==> src/rtl/cpu_types_pkg.sv <==
// Shared cache-controller types, the hit-count dump address and the
// address-geometry helpers used to split a byte address into tag/index/offset.
package cpu_types_pkg;

  typedef enum logic [2:0] {IDLE, WB, FILL, FLUSH, CNT, DONE} dstate_t;

  localparam logic [31:0] HITCNT_ADDR = 32'h0000_3100;

  function automatic int unsigned idx_w(input int unsigned sets);
    return $clog2(sets);
  endfunction

  function automatic int unsigned off_w(input int unsigned words);
    return $clog2(words);
  endfunction

  function automatic int unsigned tag_w(input int unsigned sets, input int unsigned words);
    return 32'd30 - idx_w(sets) - off_w(words);
  endfunction

endpackage

==> src/rtl/dcache_way.sv <==
// One way of the data cache: valid/dirty/tag/data storage plus the tag compare
// for the currently addressed set.
module dcache_way
  import cpu_types_pkg::*;
#(
  parameter int unsigned SETS  = 8,
  parameter int unsigned WORDS = 2
) (
  input  logic                              CLK,
  input  logic                              nRST,
  input  logic [idx_w(SETS)-1:0]            idx,
  input  logic [off_w(WORDS)-1:0]           off,
  input  logic [tag_w(SETS, WORDS)-1:0]     tag_in,
  input  logic                              wr_en,
  input  logic [31:0]                       wr_data,
  input  logic                              wr_dirty,
  input  logic                              fill_done,
  input  logic                              inval,
  output logic                              hit,
  output logic                              valid,
  output logic                              dirty,
  output logic [tag_w(SETS, WORDS)-1:0]     tag,
  output logic [31:0]                       rdata
);

  localparam int unsigned TW = tag_w(SETS, WORDS);

  logic [SETS-1:0] valid_q;
  logic [SETS-1:0] dirty_q;
  logic [TW-1:0]   tag_q  [SETS];
  logic [31:0]     data_q [SETS][WORDS];

  always_ff @(posedge CLK or negedge nRST) begin
    if (!nRST) begin
      valid_q <= '0;
      dirty_q <= '0;
    end else if (inval) begin
      valid_q[idx] <= 1'b0;
      dirty_q[idx] <= 1'b0;
    end else if (fill_done) begin
      valid_q[idx] <= 1'b1;
      dirty_q[idx] <= 1'b0;
    end else if (wr_en && wr_dirty) begin
      dirty_q[idx] <= 1'b1;
    end
  end

  // Tag and data are plain storage; the valid bit qualifies them.
  always_ff @(posedge CLK) begin
    if (fill_done) tag_q[idx] <= tag_in;
    if (wr_en)     data_q[idx][off] <= wr_data;
  end

  assign valid = valid_q[idx];
  assign dirty = dirty_q[idx];
  assign tag   = tag_q[idx];
  assign rdata = data_q[idx][off];
  assign hit   = valid_q[idx] && (tag_q[idx] == tag_in);

endmodule

==> src/rtl/dcache_wb.sv <==
// 2-way set-associative write-back, write-allocate data cache with LRU
// replacement, halt-triggered flush and hit-count dump.
module dcache_wb
  import cpu_types_pkg::*;
#(
  parameter int unsigned SETS  = 8,
  parameter int unsigned WORDS = 2,
  parameter int unsigned CPUID = 0
) (
  input  logic        CLK,
  input  logic        nRST,
  input  logic        dmemREN,
  input  logic        dmemWEN,
  input  logic [31:0] dmemaddr,
  input  logic [31:0] dmemstore,
  input  logic        halt,
  output logic        dhit,
  output logic [31:0] dmemload,
  output logic        flushed,
  output logic        dREN,
  output logic        dWEN,
  output logic [31:0] daddr,
  output logic [31:0] dstore,
  input  logic [31:0] dload,
  input  logic        dwait
);

  localparam int unsigned IW = idx_w(SETS);
  localparam int unsigned OW = off_w(WORDS);
  localparam int unsigned TW = tag_w(SETS, WORDS);
  localparam logic [OW-1:0] LAST = OW'(WORDS - 1);
  localparam int unsigned unused_cpuid = CPUID;

  dstate_t       state, next_state;
  logic [OW-1:0] cnt, cnt_n;
  logic [IW:0]   scan, scan_n;
  logic          victim, victim_n;
  logic [TW-1:0] vtag, vtag_n;
  logic [31:0]   hitcnt;
  logic          after_fill;
  logic [SETS-1:0] lru;

  logic [TW-1:0] req_tag;
  logic [IW-1:0] req_idx;
  logic [OW-1:0] req_off;
  logic          req, is_wr, hit_way, fway, line_done;
  logic          unused_bits;

  logic [1:0]    hit_w, valid_w, dirty_w, wr_en_w, fill_w, inval_w;
  logic [TW-1:0] way_tag [2];
  logic [31:0]   rdata_w [2];
  logic [IW-1:0] way_idx;
  logic [OW-1:0] way_off;
  logic [31:0]   wr_data;
  logic          wr_dirty;

  assign req_off     = dmemaddr[2 +: OW];
  assign req_idx     = dmemaddr[2 + OW +: IW];
  assign req_tag     = dmemaddr[31 -: TW];
  assign unused_bits = ^dmemaddr[1:0];
  assign req         = dmemREN | dmemWEN;
  assign is_wr       = dmemWEN & ~dmemREN;
  assign hit_way     = hit_w[1];
  assign fway        = scan[0];

  for (genvar w = 0; w < 2; w++) begin : g_way
    dcache_way #(.SETS(SETS), .WORDS(WORDS)) u_way (
      .CLK(CLK), .nRST(nRST), .idx(way_idx), .off(way_off), .tag_in(req_tag),
      .wr_en(wr_en_w[w]), .wr_data(wr_data), .wr_dirty(wr_dirty),
      .fill_done(fill_w[w]), .inval(inval_w[w]),
      .hit(hit_w[w]), .valid(valid_w[w]), .dirty(dirty_w[w]),
      .tag(way_tag[w]), .rdata(rdata_w[w])
    );
  end

  always_comb begin
    next_state = state;
    cnt_n      = cnt;
    scan_n     = scan;
    victim_n   = victim;
    vtag_n     = vtag;
    dhit       = 1'b0;
    dmemload   = '0;
    flushed    = 1'b0;
    dREN       = 1'b0;
    dWEN       = 1'b0;
    daddr      = '0;
    dstore     = '0;
    way_idx    = req_idx;
    way_off    = cnt;
    wr_data    = dload;
    wr_dirty   = 1'b0;
    wr_en_w    = '0;
    fill_w     = '0;
    inval_w    = '0;
    line_done  = 1'b0;
    unique case (state)
      IDLE: begin
        way_off = req_off;
        if (req && (|hit_w)) begin
          dhit     = 1'b1;
          dmemload = rdata_w[hit_way];
          if (is_wr) begin
            wr_en_w[hit_way] = 1'b1;
            wr_data          = dmemstore;
            wr_dirty         = 1'b1;
          end
        end else if (req) begin
          victim_n   = !valid_w[0] ? 1'b0 : (!valid_w[1] ? 1'b1 : lru[req_idx]);
          vtag_n     = way_tag[victim_n];
          cnt_n      = '0;
          next_state = (valid_w[victim_n] && dirty_w[victim_n]) ? WB : FILL;
        end else if (halt) begin
          scan_n     = '0;
          cnt_n      = '0;
          next_state = FLUSH;
        end
      end
      WB: begin
        dWEN   = 1'b1;
        daddr  = {vtag, req_idx, cnt, 2'b00};
        dstore = rdata_w[victim];
        if (!dwait) begin
          cnt_n = cnt + 1'b1;
          if (cnt == LAST) next_state = FILL;
        end
      end
      FILL: begin
        dREN  = 1'b1;
        daddr = {req_tag, req_idx, cnt, 2'b00};
        if (!dwait) begin
          wr_en_w[victim] = 1'b1;
          cnt_n           = cnt + 1'b1;
          if (cnt == LAST) begin
            fill_w[victim] = 1'b1;
            next_state     = IDLE;
          end
        end
      end
      FLUSH: begin
        // scan = {set, way}: set-major, way 0 first.
        way_idx = scan[IW:1];
        if (valid_w[fway] && dirty_w[fway]) begin
          dWEN   = 1'b1;
          daddr  = {way_tag[fway], scan[IW:1], cnt, 2'b00};
          dstore = rdata_w[fway];
          if (!dwait) begin
            cnt_n = cnt + 1'b1;
            if (cnt == LAST) line_done = 1'b1;
          end
        end else begin
          line_done = 1'b1;
        end
        if (line_done) begin
          inval_w[fway] = 1'b1;
          if (&scan) next_state = CNT;
          else       scan_n     = scan + 1'b1;
        end
      end
      CNT: begin
        dWEN   = 1'b1;
        daddr  = HITCNT_ADDR;
        dstore = hitcnt;
        if (!dwait) next_state = DONE;
      end
      DONE: flushed = 1'b1;
      default: next_state = IDLE;
    endcase
  end

  always_ff @(posedge CLK or negedge nRST) begin
    if (!nRST) begin
      state      <= IDLE;
      cnt        <= '0;
      scan       <= '0;
      victim     <= 1'b0;
      vtag       <= '0;
      hitcnt     <= '0;
      after_fill <= 1'b0;
      lru        <= '0;
    end else begin
      state  <= next_state;
      cnt    <= cnt_n;
      scan   <= scan_n;
      victim <= victim_n;
      vtag   <= vtag_n;
      // The hit that completes a miss is not counted as a cache hit.
      if (state == FILL && !dwait && cnt == LAST) begin
        after_fill <= 1'b1;
      end else if (dhit) begin
        after_fill <= 1'b0;
        if (!after_fill && hitcnt != '1) hitcnt <= hitcnt + 1'b1;
      end
      if (dhit) lru[req_idx] <= ~hit_way;
    end
  end

endmodule

==> config.mk <==
export PLATFORM = ihp-sg13g2
export DESIGN_NAME = dcache_wb
export DESIGN_NICKNAME = d
export VERILOG_FILES = /design/src/rtl/cpu_types_pkg.sv /design/src/rtl/dcache_way.sv /design/src/rtl/dcache_wb.sv
export SDC_FILE = /design/constraint.sdc
export NUM_CORES = 2
export LEC_CHECK = 0
export BUFFER_PORTS_ARGS = -buffer_cell sg13g2_buf_2
export CORE_ASPECT_RATIO = 1.2
export CORE_UTILIZATION = 25
export CTS_BUF_LIST = sg13g2_buf_8
export DETAILED_ROUTE_END_ITERATION = 10
export GPL_TIMING_DRIVEN = 0
export PLACE_DENSITY = 0.5
export SLEW_MARGIN = 30
export SYNTH_ARGS = -nofsm -noshare
export SYNTH_HDL_FRONTEND = slang
export SYNTH_SLANG_ARGS = --single-unit
==> constraint.sdc <==
create_clock -name CLK -period 6.5 [get_ports CLK]
set_input_delay 1.95 -clock CLK [delete_from_list [all_inputs] [get_ports CLK]]
set_output_delay 1.95 -clock CLK [all_outputs]
set_load 0.005 [all_outputs]
==> flow_summary.yaml <==
worst_setup_path:
  cp_max_fo: 8
  critical_path_class: "in -> out"
  r2r_start: "state[1]"
  crit_path_end_kind: "output port"
  start_kind: "primary input"
  cp-startpoint: "dmemaddr[3]"
  arrival_ns: 5.17
  worstPathRequired_ns: 4.55
  reg2reg_slack_ns: 0.25
final_layout:
  multi_input_area_mm2: 0.0569
  final_layout_size_suffix_gt1_share_pct: 16.3
  nFillCells: 36800
  stdcell_count: 9629
  syn_to_final_growth_pct: 24.4
  seqCellArea_mm2: 0.0758
  final_common_cell: "mux2_1"
  final_util_pct: 31.2
  mostFrequentLayoutCells: "1646 x mux2_1, 1548 x dfrbpq_1, 1440 x tiehi"
  nets: 9682
clocking:
  cts_made_buffers: 244
  path_clk_slew_ns: 0.04
  clkLatencyLatePin_ns: 0.54
  cts_buffer_depth: 4
  htreeDepth: 5
  tritoncts: "built"
  hold_buffers: 0
  cts_sinks: 1548
  cts-root-buf: "buf_8"
global_routing:
  grt_pass1_vias: 66300
  grt_max_degree: 17
  antenna_found_initial: 43
  overflow: 0
  grt_pass1_wl_mm: 833
  grt_usage_pct: 13.2
power_and_ir_drop:
  p_leak_nw: 25900
  peakVddDrop_mv: 4.17
  p_per_area_mw_per_mm2: 191
yosys:
  synth_seq_cells: 1548
  synth_area_mm2: 0.144
  synth_cell_type_count: 40
  synthFlopType: "dfrbpq_1"
  syn_avg_cell_area_um2: 21.2
  yosysTopAreaCell: "dfrbpq_1"
  synthCells: 6794
  synth_top_area_share_pct: 52.7
  yosys_warnings: 1
  synth_area_leaders: "dfrbpq_1 53%, mux2_1 21%, a22oi_1 4.1%"
  ys_seq_area_share_pct: 52.7
die:
  die_h_um: 866
  tap_cells: 0
  core_area_mm2: 0.573
  initial_utilization_pct: 25.1
  placementRows: 219
  io_pins: 202
  die_w_um: 728
  dieArea_mm2: 0.630
route:
  wl_mm: 672
  ant_nets: 0
  drc: 0
  vias: 72400
  viasPerCell: 7.52
  dr.pass1.iters: 5
  wl_per_cell_um: 69.8
  drt_iter0_markers: 9481
flow_run:
  drv_cap: 0
sta:
  finalSetupTns_ns: -20.49
  rsz0062_at_grt: "true"
  period_share_pct: 110
  finalHoldViolCount: 0
  slew_violations: 0
  max_freq_ghz: 0.140
  fin_skew_ns: 0.0314
  timing.hold.ws_ns: 0.284
  maxSlewHeadroom_pct: 67.7
  min_period_ns: 7.12
  worst_slew_pin_slew_ns: 0.810
  setup_viol: 56
  drv_fanout: 10
  layout_setup_ws_ns: -0.621
placed_design:
  portBuffers: 181
  place_inst: 9055
  place_congestion: 0.610
  dpl.hpwl_mm: 530
  pre_cts_ws_ns: -4.13
worst_hold_path:
  hold_class: "reg -> reg"
  hp-start: "g_way[1].u_way.dirty_q[5]"
run_status:
  status: "finished, violations left"
  violations: "max-fanout violations, negative setup slack"
final timing paths:
path / to / depth (start not counted)
worst max-delay path: dmemload[29] / 24
worst min-delay path: g_way[1].u_way.dirty_q[5] / 2
worst max register to register: g_way[1].u_way.data_q[1][29] / 36
worst min register to register: g_way[1].u_way.dirty_q[5] / 2
max in group asynchronous: g_way[1].u_way.dirty_q[2] / 6
min in group asynchronous: vtag[19] / 2
worst max-delay path, stage by stage:
cell,delay [ns]
buf_16,0.05
buf_16,0.06
buf_16,0.07
buf_16,0.06
buf_16,0.07
buf_2,0.09
nand3b_1,0.12
mux2_1,0.16
buf_8,0.10
buf_16,0.09
buf_8,0.10
nand2b_1,0.09
and3_2,0.11
a21o_1,0.15
a221oi_1,0.42
nand4_1,0.28
nor4_2,0.19
a21oi_2,0.12
nand2b_2,0.18
buf_8,0.12
buf_16,0.08
buf_16,0.08
a21oi_2,0.23
buf_2,0.16
state kept, by name (all words and copies together) (netlist names):
register             cells
g_way.u_way.dirty_q     16
cnt                      1
hitcnt                  32
g_way.u_way.tag_q      416
g_way.u_way.data_q    1024
scan                     4
vtag                    26
lru                      8
g_way.u_way.valid_q     16
victim                   1
after_fill               1
state                    3
metrics by stage:
stage | power, mW | area (um^2)
2_1_floorplan | 23.1 | 154000
3_3_place_gp | 26.5 | 156000
3_5_place_dp | 27.2 | 161000
4_1_cts | 33.4 | 176000
5_1_grt | 34.9 | 179000
6_report | 34.2 | 179000
cells by family after synthesis:
family          after synthesis  synth area share, %
compound gates             1326                 9.70
xor+xnor                     52                0.525
buf+inv                     974                 8.30
flops                      1548                 52.7
mux                        1655                 20.9
other cells                   2               0.0101
simple gates               1237                 7.83
Yosys cell counts (80+ instances only):
library cell  count
mux2_1         1650
nand4_1         137
inv_1            94
nor2_1          111
and2_1           80
nand2_1         417
buf_4           150
buf_2           114
o21ai_1         344
a221oi_1        148
dfrbpq_1       1548
a21oi_1         249
buf_1           413
a22oi_1         546
buf_8           176
nand3_1         108
repair_timing:
action | in CTS | in global routing
resized for setup | 1134 | 263
endpoints found under the hold margin | 0 | 0
endpoints found under the setup margin | 1347 | 376
setup buffers | 191 | 111
pin swaps | 137 | 186
per-layer routing:
layer / wire length [um] / track usage, % / vias up
Metal1: - / - / 30000
Metal4: 86700 / 3.78 / 660
Metal2: 282000 / 28.2 / 35800
Metal5: 14300 / 0.722 / -
Metal3: 289000 / 20.8 / 5885
power by group:
part | switching [mW] | internal (mW)
combinational | 5.57 | 4.29
sequential | 1.25 | 17.5
clock | 2.73 | 2.82
area by class of cell:
class	count	share of cell area [%]
antenna	40	0.122
clock inverter	7	0.0233
sequential	1548	42.4
clock buffer	248	3.27
inverter	98	0.318
timing repair buffer	1119	7.97
multi-input combinational	4270	31.8
buffer	857	8.31
tie	1442	5.85
Note: power is estimated with default switching activity, not from simulation.
